==> src/rtl/alu_op_sequencer.sv <==
// alu_op_sequencer: 4-deep command FIFO feeding an external ALU, sanitized in-order responses
module alu_op_sequencer (
  input  logic       clk,
  input  logic       rst_n,
  input  logic       cmd_valid,
  output logic       cmd_ready,
  input  logic [3:0] cmd_sel,
  input  logic [7:0] cmd_a,
  input  logic [7:0] cmd_b,
  input  logic       cmd_cin,
  input  logic       cmd_bin,
  output logic [3:0] alu_sel,
  output logic [7:0] alu_a,
  output logic [7:0] alu_b,
  output logic       alu_cin,
  output logic       alu_bin,
  input  logic [7:0] alu_out1,
  input  logic [7:0] alu_out2,
  input  logic       alu_cout,
  output logic       rsp_valid,
  input  logic       rsp_ready,
  output logic [7:0] rsp_out1,
  output logic [7:0] rsp_out2,
  output logic       rsp_cout,
  output logic [3:0] rsp_sel,
  output logic       rsp_err,
  output logic       busy
);
  localparam logic [1:0] IDLE = 2'd0, ISSUE = 2'd1, RESP = 2'd2;
  logic [1:0]  state;
  logic [21:0] mem [4];
  logic [1:0]  wr_ptr, rd_ptr;
  logic [2:0]  count;
  logic        run, push, pop, legal, arith, wide;
  logic [21:0] head;
  // run holds cmd_ready low until the first edge after reset release
  assign cmd_ready = run && count < 3'd4;
  assign push = cmd_valid && cmd_ready;
  assign pop = count != 3'd0 && (state == IDLE || (state == RESP && rsp_ready));
  assign busy = state != IDLE || count != 3'd0;
  assign head = mem[rd_ptr];
  assign legal = alu_sel < 4'd6;
  assign arith = alu_sel < 4'd2;
  assign wide = alu_sel == 4'd2 || alu_sel == 4'd5;
  always_ff @(posedge clk)
    if (push) mem[wr_ptr] <= {cmd_sel, cmd_a, cmd_b, cmd_cin, cmd_bin};
  always_ff @(posedge clk or negedge rst_n) begin
    if (!rst_n) begin
      state <= IDLE;
      run <= 1'b0;
      wr_ptr <= 2'd0;
      rd_ptr <= 2'd0;
      count <= 3'd0;
      {alu_sel, alu_a, alu_b, alu_cin, alu_bin} <= 22'd0;
      rsp_valid <= 1'b0;
      rsp_out1 <= 8'd0;
      rsp_out2 <= 8'd0;
      rsp_cout <= 1'b0;
      rsp_sel <= 4'd0;
      rsp_err <= 1'b0;
    end else begin
      run <= 1'b1;
      wr_ptr <= push ? wr_ptr + 2'd1 : wr_ptr;
      rd_ptr <= pop ? rd_ptr + 2'd1 : rd_ptr;
      count <= count + {2'd0, push} - {2'd0, pop};
      if (pop) {alu_sel, alu_a, alu_b, alu_cin, alu_bin} <= head;
      case (state)
        IDLE: state <= pop ? ISSUE : IDLE;
        ISSUE: begin
          rsp_out1 <= legal ? alu_out1 : 8'd0;
          rsp_out2 <= wide ? alu_out2 : 8'd0;
          rsp_cout <= arith ? alu_cout : 1'b0;
          rsp_sel <= alu_sel;
          rsp_err <= !legal;
          rsp_valid <= 1'b1;
          state <= RESP;
        end
        RESP: if (rsp_ready) begin
          rsp_valid <= 1'b0;
          state <= pop ? ISSUE : IDLE;
        end
        default: state <= IDLE;
      endcase
    end
  end
endmodule

==> config.mk <==
export PLATFORM = asap7
export DESIGN_NAME = alu_op_sequencer
export DESIGN_NICKNAME = d
export VERILOG_FILES = /design/src/rtl/alu_op_sequencer.sv
export SDC_FILE = /design/constraint.sdc
export NUM_CORES = 1
export LEC_CHECK = 0
export BUFFER_PORTS_ARGS = -buffer_cell BUFx2_ASAP7_75t_R
export CORE_UTILIZATION = 25
export CORNER = BC
export CTS_CLUSTER_DIAMETER = 30
export DETAILED_ROUTE_END_ITERATION = 6
export GPL_ROUTABILITY_DRIVEN = 0
export MAX_ROUTING_LAYER = M5
export PLACE_DENSITY = 0.45
export SLEW_MARGIN = 5
export SYNTH_ARGS = -nofsm -noshare
export SYNTH_HDL_FRONTEND = slang
export SYNTH_SLANG_ARGS = --single-unit
==> constraint.sdc <==
# times in ps, capacitances in fF
create_clock -name clk -period 250 [get_ports clk]
set_input_delay 50 -clock clk [delete_from_list [all_inputs] [get_ports clk]]
set_output_delay 50 -clock clk [all_outputs]
set_load 2 [all_outputs]
## After elaboration in Yosys (flattened, before gate mapping)

Memories as Yosys holds them, arrays and structs flattened. A register that Yosys moved wholly into a read port is not among the register bits.
Cells that the tools add are included.

| storage, ports and cells | value |
|---|---|
| register bits after elaboration | 33 |
| RAM bits | 88 |
| output and inout port bits | 47 |
| memories | 1 |

Memories:

| memory | words | bits a word | read ports | clocked after memory_dff | wr ports | RTL line | text |
|---|---|---|---|---|---|---|---|
| mem | 4 | 22 | 1 | 1 | 1 | 31 | `logic [21:0] mem [4];` |

| cells by class | value |
|---|---|
| add/subtract/negate cells | 4 |
| $lt $le $gt $ge | 3 |
| equality and inequality tests | 5 |
| muxes and demuxes | 10 |
| reduce and logical (&&, ||, !) cells | 14 |

Operators with widths:

| operator | count |
|---|---|
| two-way mux 8 bit | 2 |
| one-hot mux 2 bit (3 select lines) | 1 |
| two-way mux 1 bit | 5 |
| adder 2 x 1 -> 2 bit, second input constant | 2 |
| equality test 4 x 2 -> 1 bit, second input constant | 1 |
| equality test 4 x 3 -> 1 bit, second input constant | 1 |
| logical AND 1 bit | 4 |
| less-than comparator 4 x 2 -> 1 bit, second input constant | 1 |
| less-than comparator 4 x 3 -> 1 bit, second input constant | 1 |
| nonzero test 2 bit | 2 |
| adder 3 x 1 -> 3 bit | 1 |
| logical OR 1 bit | 3 |
| less-than comparator 3 bit, second input constant | 1 |
| nonzero test 3 bit | 1 |
| subtractor 3 x 1 -> 3 bit | 1 |
| equality test 2 x 1 -> 1 bit, second input constant | 1 |
| equality test 2 bit, second input constant | 1 |
| logical NOT 1 bit | 2 |
| logical NOT 2 bit | 1 |
| two-way mux 2 bit | 1 |
| inequality test 2 bit, second input constant | 1 |
| one-hot mux 1 bit (2 select lines) | 1 |
| AND reduction 2 bit | 1 |

## Logic depth before layout (Yosys ltp)

Gate-level depths: netlist (run 1).

| logic depth | value |
|---|---|
| word-level depth | 7 |
| gate-level depth with buffers | 9 |
| gate-level depth less buffers | 8 |

## Worst setup path after synthesis (run 1)

No wires, ideal clock.

| timing | value |
|---|---|
| path type | reg-to-reg |
| start point | reg count[2] |
| end point | reg count[2] |
| setup time | 14.6 ps |
| arrival | 200.5 ps |
| data required time | 235.4 ps |
| setup slack | 34.9 ps |
| cell stages (with the launch flop) | 10 |
| period minus slack after synthesis | 215.1 ps |
| path through | DFFASRHQNx1 -> BUFx6f -> AND3x1 -> OR3x2 -> INVx3 -> XNOR2x2 -> NOR2x1 -> FAx1 -> MAJx2 -> INVx1 |

| between the ends | value |
|---|---|
| cells in the longest elaborated chain, start to end | 5 |
| elaborated cells between the ends (all ways) | 7 |

Ends and longest elaborated chain:

| element | RTL line | text |
|---|---|---|
| start, declared | 33 | `logic [2:0] count;` |
| start signal, assigned | 65 | `count <= count + {2'd0, push} - {2'd0, pop};` |
| less-than comparator 3 bit | 37 | `assign cmd_ready = run && count < 3'd4;` |
| logical AND 1 bit | 37 |  |
| logical AND 1 bit | 38 | `assign push = cmd_valid && cmd_ready;` |
| adder 3 x 1 -> 3 bit | 65 |  |
| subtractor 3 x 1 -> 3 bit * | 65 |  |

Every way passes the cells marked *; elsewhere a longest branch is shown, timed or not.
A chain may end at the register's enable or synchronous reset.

## Worst setup path in the final report (run 1)

| timing | value |
|---|---|
| start point | reg count[1] |
| end point | out busy |

| between the ends | value |
|---|---|
| cells in the longest elaborated chain, start to end | 2 |

Ends and longest elaborated chain:

| element | RTL line | text |
|---|---|---|
| nonzero test 3 bit | 40 | `assign busy = state != IDLE \|\| count != 3'd0;` |
| logical OR 1 bit | 40 |  |
| end, declared | 27 | `output logic busy` |

No other way between the ends.

==> run_results.csv, run 1 <==
group,metric,value,unit
synthesis,postSynthRegisterBits,143,
synthesis,synth_cell_type_count,29,
pwr,tot_pwr,5.04,mW
critical_path,worst_setup_path_start_kind,"flop",
synthesis,most_area_consuming_cells_after_synthesis,"DFFHQNx1_ASAP7_75t_R, DFFASRHQNx1_ASAP7_75t_R, NAND2x1_ASAP7_75t_R",
synthesis,synthDominantAreaCellType,"DFFHQNx1_ASAP7_75t_R",
worst_hold_path,worstHoldPathType,"input port to flop",
critical_path,required_time_reported_for_the_critical_path_endpoint,200,ps
timing,tightest_slew,120,ps
timing,final_max_tran_viols,0,
timing,timing.final.ws_setup,20.5,ps
timing,setup_violations,0,
die,rows,70,
route,vias_per_cell,6.19,
timing,post-route-period-util,91.8,%
critical_path,worstSetupPathType,"flop to primary output",
synthesis,synth.yosys.warnings,1,
timing,period_minus_slack,229,ps
die,chipHeight,21.0,µm
clock_network,clkSlewWorstSetupHoldPaths,12,ps
global_routing,grt-ovfl-total,0,
layout,drive_gt1_share,34.4,%
layout,antenna_cells,0,
route,m2_length,912,µm
route,detail_route.wl_per_cell,2.03,µm
global_routing,grt_first_pass_wirelength,2950,µm
global_routing,maximum_number_of_pins_on_one_net_before_global_route_repair,45,
critical_path,path_common_cell,"AND3x1_ASAP7_75t_R",
die,core,359,µm²
clock_network,cts.path.max_buffers,2,
clock_network,cts.sinks,143,
route,totalWireLength,1950,µm
global_routing,grt_pass1_vias,5347,
route,route.m4.wl,149,µm
clock_network,tritoncts.num_buffers,17,
run_status,run_status,"finished, final reports clean",
synthesis,postSynthCellCount,650,
critical_path,slowest_stage,"DFFASRHQNx1_ASAP7_75t_R",
timing,setup-tns-final,0,ps
timing,clock_skew,3.98,ps
timing,timing.hold.ws,3.53,ps
die,die-area,443,µm²
timing,timing.max_slew.rel_slack,62.4,%
route,drc,0,
synthesis,netlist_top_cells_count,"INVx1_ASAP7_75t_R, NAND2x1_ASAP7_75t_R, DFFHQNx1_ASAP7_75t_R",
timing,hold_violations,0,
route,drtAntennaViolNets,0,
critical_path,timing.critical_path.fanout_max,3,
route,drtPass1Iterations,4,
clock_network,cts_tree,"done",
placement,dp_hpwl,1300,µm
synthesis,cell_area_after_synthesis,90.7,µm²
timing,grt_setup_unrepaired,"false",
pwr,static-leakage-power,59.7,nW
clock_network,ctsHtreeMaxLevel,4,
route,initialDrtViolationCount,128,
critical_path,worstPathBufferInverterCount,2,
clock_network,holdBufCountCts,17,
die,design.portCount,90,
route,top_layer_used,"M5",
placement,placement.io_buffers,89,
critical_path,crit_arrival,179,ps
synthesis,yosysSeqAreaShare,51.3,%
synthesis,synthArstFlopShare,38.5,%
job,maxCapViolations,0,
layout,syn2layout_area_growth,21.0,%
clock_network,post-cts-setup-buffers,0,
synthesis,synth_largest_type_area_fraction,28.3,%
die,initial_utilization,25.2,%
die,die_width,21.0,µm
clock_network,clockRootBuffer,"BUFx4_ASAP7_75t_R",
pwr,powerDensity,45900,nW/µm²
synthesis,ys.flop_type,"DFFHQNx1_ASAP7_75t_R",
critical_path,critical_path.endpoint_type,"primary output",
critical_path,path_delay_family,"flip-flops",
critical_path,crit_path_max_incr_delay,51,ps
route,routed-wl-m3,832,µm
timing,max_fclk,4360,MHz
critical_path,crit_path_cell_trace,"AND3x1, AND3x1, INVx1, BUFx2",
pwr,max-vdd-ir-drop,8.82,mV
synthesis,synthMostInstantiatedCell,"INVx1_ASAP7_75t_R",
global_routing,global_route.usage.total,7.10,%
placement,post-place-ws,37.7,ps
layout,layout.nets,853,
clock_network,cts.repair.resized,0,
clock_network,clock_insertion_delay_at_the_later_pin_of_the_skew_report,63,ps
synthesis,synth.avg_cell_area,0.140,µm²
route,dr_total_vias,5951,
metal layers:
metal / global-route usage, % / vias to the layer above
M1: - / 2368
M2: 13.3 / 3304
M3: 9.69 / 223
M4: 2.26 / 56
M5: 1.61 / 0
M6: - / 0
M7: - / -
worst register-to-register path: stages (launching register included):
cell and delay, ps:
DFFASRHQNx1_ASAP7_75t_R 53, NOR2x1_ASAP7_75t_R 17, OR3x2_ASAP7_75t_R 31, INVx3_ASAP7_75t_R 8
XNOR2x2_ASAP7_75t_R 28, NOR2x1_ASAP7_75t_R 11, FAx1_ASAP7_75t_R 17, MAJx2_ASAP7_75t_R 25
INVx1_ASAP7_75t_R 6
kinds of logic after synthesis:
logic type / Yosys count / synth area share [%]
compound gates: 181 / 20.9
flops: 143 / 51.3
buf+inv: 139 / 8.60
simple gates: 178 / 17.7
xor+xnor: 6 / 1.08
fa+ha+maj: 2 / 0.370
other cells: 1 / 0.0482
cell usage in the layout (no fill, tap or decap), types with 29 or more instances in the layout:
cell type                  n
AO21x1_ASAP7_75t_R        47
NAND2x1_ASAP7_75t_R       90
DFFASRHQNx1_ASAP7_75t_R   55
TIEHIx1_ASAP7_75t_R       56
OR3x1_ASAP7_75t_R         29
OA21x2_ASAP7_75t_R        70
BUFx2_ASAP7_75t_R        106
NOR2x1_ASAP7_75t_R        47
OA211x2_ASAP7_75t_R       44
INVx1_ASAP7_75t_R        100
DFFHQNx1_ASAP7_75t_R      88
final timing paths:
path,start,endpoint,slack (ps),depth (start not counted)
max,count[1]$_DFF_PN0_,busy,21,4
min,cmd_a[3],mem[1][13]$_DFFE_PP_,4,2
max reg2reg,state[1]$_DFFE_PN0P_,count[2]$_DFF_PN0_,39,8
min reg2reg,rsp_err$_DFFE_PN0P_,rsp_err$_DFFE_PN0P_,40,1
max in group asynchronous,rst_n,alu_b[0]$_DFFE_PN0P_,179,3
min in group asynchronous,rst_n,rsp_out1[2]$_DFFE_PN0P_,8,2
sequential cells by signal (all words and copies together), names as in the netlist, 3 cells and up:
register and flops:
rsp_sel 4, alu_b 8, mem 88, alu_sel 4, count 3, rsp_out2 8
alu_a 8, rsp_out1 8
where the power goes:
part           internal (mW)  switching, mW  leakage [nW]
Sequential              1.61          0.314          19.4
Clock                  0.647          0.375          5.89
Combinational           1.15          0.936          34.4
area by class of cell:
| class | instances | area (µm²) |
|---|---|---|
| fill | 1670 | 250 |
| tap | 140 | 4.08 |
| multi-input combinational | 367 | 36.3 |
| sequential | 143 | 46.5 |
| clock buffer | 23 | 5.47 |
| clock inverter | 9 | 0.744 |
| tie | 56 | 2.45 |
| timing repair buffer | 123 | 9.68 |
| inverter | 101 | 4.45 |
stage by stage:
step / cell area (µm²) / util, % / instances
4_1_cts: 110 / 30.5 / 962
3_5_place_dp: 102 / 28.5 / 913
2_1_floorplan: 93.1 / - / 705
3_3_place_gp: 102 / 28.5 / 913
5_1_grt: 110 / 30.5 / 962
6_report: 110 / 30.5 / 962
Note: power is estimated with default switching activity, not from simulation.
==> inputs of run 2 (changes only) <==
BUFFER_PORTS_ARGS = not set   (was -buffer_cell BUFx2_ASAP7_75t_R)
DONT_BUFFER_PORTS = 1   (was not set)
PLACE_DENSITY = 0.43   (was 0.45)
==> run 2 against run 1 <==
Effect of this change: final area is 4.0% lower; combinational power is 5% lower; final cell count is 5.2% lower; register-to-register slack better by 3 ps; clock-buffer cell count is 3 higher; via count is 6.5% lower; sequential share of layout area is 1.8 points higher; routed wire length is 4.6% lower; sequential power hardly changed; critical path type unchanged; largest cell class unchanged.
==> run_results.csv, run 2 (synthesis results as in run 1) <==
group,metric,value,unit
global_routing,use_m2,13.3,%
layout,instances_no_fill,912,
timing,period_minus_slack,216,ps
global_routing,grt_use_m4,2.36,%
die,die_width,21.0,µm
critical_path,setup.worst_path.start,"count[1]$_DFF_PN0_",
placement,post-place-ws,42.3,ps
global_routing,grt_pass1_vias,5046,
layout,max_ffs_per_register,88,
layout,footprint_of_the_multi_input_gates,36.3,µm²
critical_path,worstSetupPathType,"flop to primary output",
global_routing,globalRoutem3Util,8.98,%
timing,post-route-period-util,86.4,%
pwr,cell_internal_pwr,3.24,mW
die,design.portCount,90,
timing,hold_violations,0,
route,initialDrtViolationCount,110,
placement,placement.io_buffers,0,
layout,antenna_cells,0,
critical_path,crit_path_cell_trace,"AND3x1, AND3x1, INVx1",
clock_network,clock_insertion_delay_at_the_later_pin_of_the_skew_report,62,ps
global_routing,global_route.usage.total,6.85,%
critical_path,timing.critical_path.fanout_max,3,
pwr,switching_share_of_power,32.6,%
pwr,static-leakage-power,56.5,nW
pwr,powerDensity,45700,nW/µm²
layout,num-fill-cells,1713,
clock_network,cts_tree,"done",
critical_path,crit_path_max_incr_delay,50,ps
clock_network,cts.repair.resized,0,
global_routing,grt_first_pass_wirelength,2850,µm
timing,timing.max_slew.rel_slack,40.4,%
critical_path,r2r-start,"state[1]$_DFFE_PN0P_",
layout,mostFrequentLayoutCells,"INVx1_ASAP7_75t_R, NAND2x1_ASAP7_75t_R, DFFHQNx1_ASAP7_75t_R",
route,drtAntennaViolNets,0,
critical_path,critical_path.endpoint_type,"primary output",
route,dr_total_vias,5566,
timing,tightest_slew,191,ps
timing,setup-tns-final,0,ps
timing,grt_setup_unrepaired,"false",
route,vias_per_cell,6.10,
worst_hold_path,worstHoldPathType,"input port to flop",
critical_path,worst_setup_path_start_kind,"flop",
layout,layout.area.seq,46.5,µm²
run_status,run_status,"finished, final reports clean",
critical_path,crit_arrival,166,ps
route,drc,0,
clock_network,clockRootBuffer,"BUFx4_ASAP7_75t_R",
clock_network,ctsHtreeMaxLevel,4,
timing,final_max_tran_viols,0,
layout,top_register,"mem",
die,chipHeight,21.0,µm
layout,syn2layout_area_growth,16.1,%
die,initial_utilization,25.2,%
critical_path,slowest_stage,"DFFASRHQNx1_ASAP7_75t_R",
die,core,359,µm²
pwr,power.combinational.fraction,41.3,%
layout,drive_gt1_share,30.2,%
global_routing,maximum_number_of_pins_on_one_net_before_global_route_repair,56,
layout,layout.nets,803,
pwr,max-vdd-ir-drop,7.05,mV
global_routing,grt-ovfl-total,0,
die,die-area,443,µm²
job,maxCapViolations,0,
placement,post-place-cells,824,
pwr,power.share.clock,19.1,%
clock_network,tritoncts.num_buffers,17,
critical_path,worst_r2r_path_depth,8,
route,detail_route.wl_per_cell,2.04,µm
timing,clock_skew,3.76,ps
clock_network,clkSlewWorstSetupHoldPaths,12,ps
timing,max_fclk,4630,MHz
critical_path,setup_slack_on_the_worst_flop_to_flop_path,42,ps
pwr,power_switching,1.57,mW
route,drtPass1Iterations,3,
timing,timing.final.ws_setup,34.0,ps
clock_network,post-cts-setup-buffers,0,
critical_path,worst_r2r_endpoint,"count[2]$_DFF_PN0_",
timing,timing.hold.ws,4.62,ps
die,rows,70,
critical_path,required_time_reported_for_the_critical_path_endpoint,200,ps
route,totalWireLength,1860,µm
pwr,tot_pwr,4.81,mW
clock_network,cts.path.max_buffers,2,
critical_path,cp-endpoint,"busy",
global_routing,globalRoute.busiestLayer,"M2",
critical_path,path_common_cell,"AND3x1_ASAP7_75t_R",
timing,setup_violations,0,
layout,layout_commonest_cell,"INVx1_ASAP7_75t_R",
clock_network,cts.sinks,143,
pwr,power.share.sequential,39.6,%
placement,dp_hpwl,1240,µm
==> run 2: cell count changes in the layout (fill, tap and decap cells not counted), sizes merged <==
cell,before,now
BUF,146,99
INV,110,107
==> run 2: per-layer routing <==
metal / vias up / share of wire [%] / wire [µm]
M1: 2267 / - / -
M2: 3061 / 48 / 885
M3: 192 / 42 / 775
M4: 46 / 8.6 / 161
M5: 0 / 2.1 / 39
M6: 0 / 0 / 0
M7: - / 0 / 0
==> run 2: final cells by class <==
class                      instances  area share, %
clock buffer                      26           4.76
clock inverter                     6          0.471
inverter                         101           4.22
multi-input combinational        367           34.5
sequential                       143           44.2
tap                              140           3.88
tie                               56           2.33
timing repair buffer              73           5.68
==> run 2: power by group through the flow <==
stage	sequential (mW)	clock, mW	combinational [mW]
finish	1.91	0.919	1.99
global route	1.93	0.962	2.11
CTS	1.91	0.938	2.01
detailed placement	1.93	0	1.93
global placement	1.94	0	1.93
floorplan	1.91	0	1.79
==> run 2: worst min-delay path by stage <==
| stage | to | slack (ps) | cells after the start | startpoint |
|---|---|---|---|---|
| floorplan | alu_a[0]$_DFFE_PN0P_ | 33 | 0 | rst_n |
| global placement | rsp_out1[5]$_DFFE_PN0P_ | 34 | 0 | rst_n |
| detailed placement | rsp_out1[5]$_DFFE_PN0P_ | 34 | 0 | rst_n |
| CTS | rsp_cout$_DFFE_PN0P_ | 1 | 2 | alu_cout |
| global route | mem[0][17]$_DFFE_PP_ | 0.5 | 2 | cmd_a[7] |
| finish | rsp_cout$_DFFE_PN0P_ | 5 | 2 | alu_cout |
==> run 2: critical path, delay by kind of cell, from the launching register on <==
kind / cells / cell delay (ps)
buffers and inverters: 1 / 10
flip-flops: 1 / 50
AND/OR/NAND/NOR: 2 / 44
==> run 2: timing repair <==
action / in CTS / in global routing
endpoints found under the setup margin: 0 / 0
endpoints found under the hold margin: 160 / 0
hold buffers: 56 / 0
==> run 2: stage by stage <==
stage / instance area, µm² / util (%)
after floorplan: 93.1 / -
after global routing: 105 / 29.3
final: 105 / 29.3
after global placement: 95.7 / 26.6
after detailed placement: 95.7 / 26.6
after CTS: 105 / 29.3
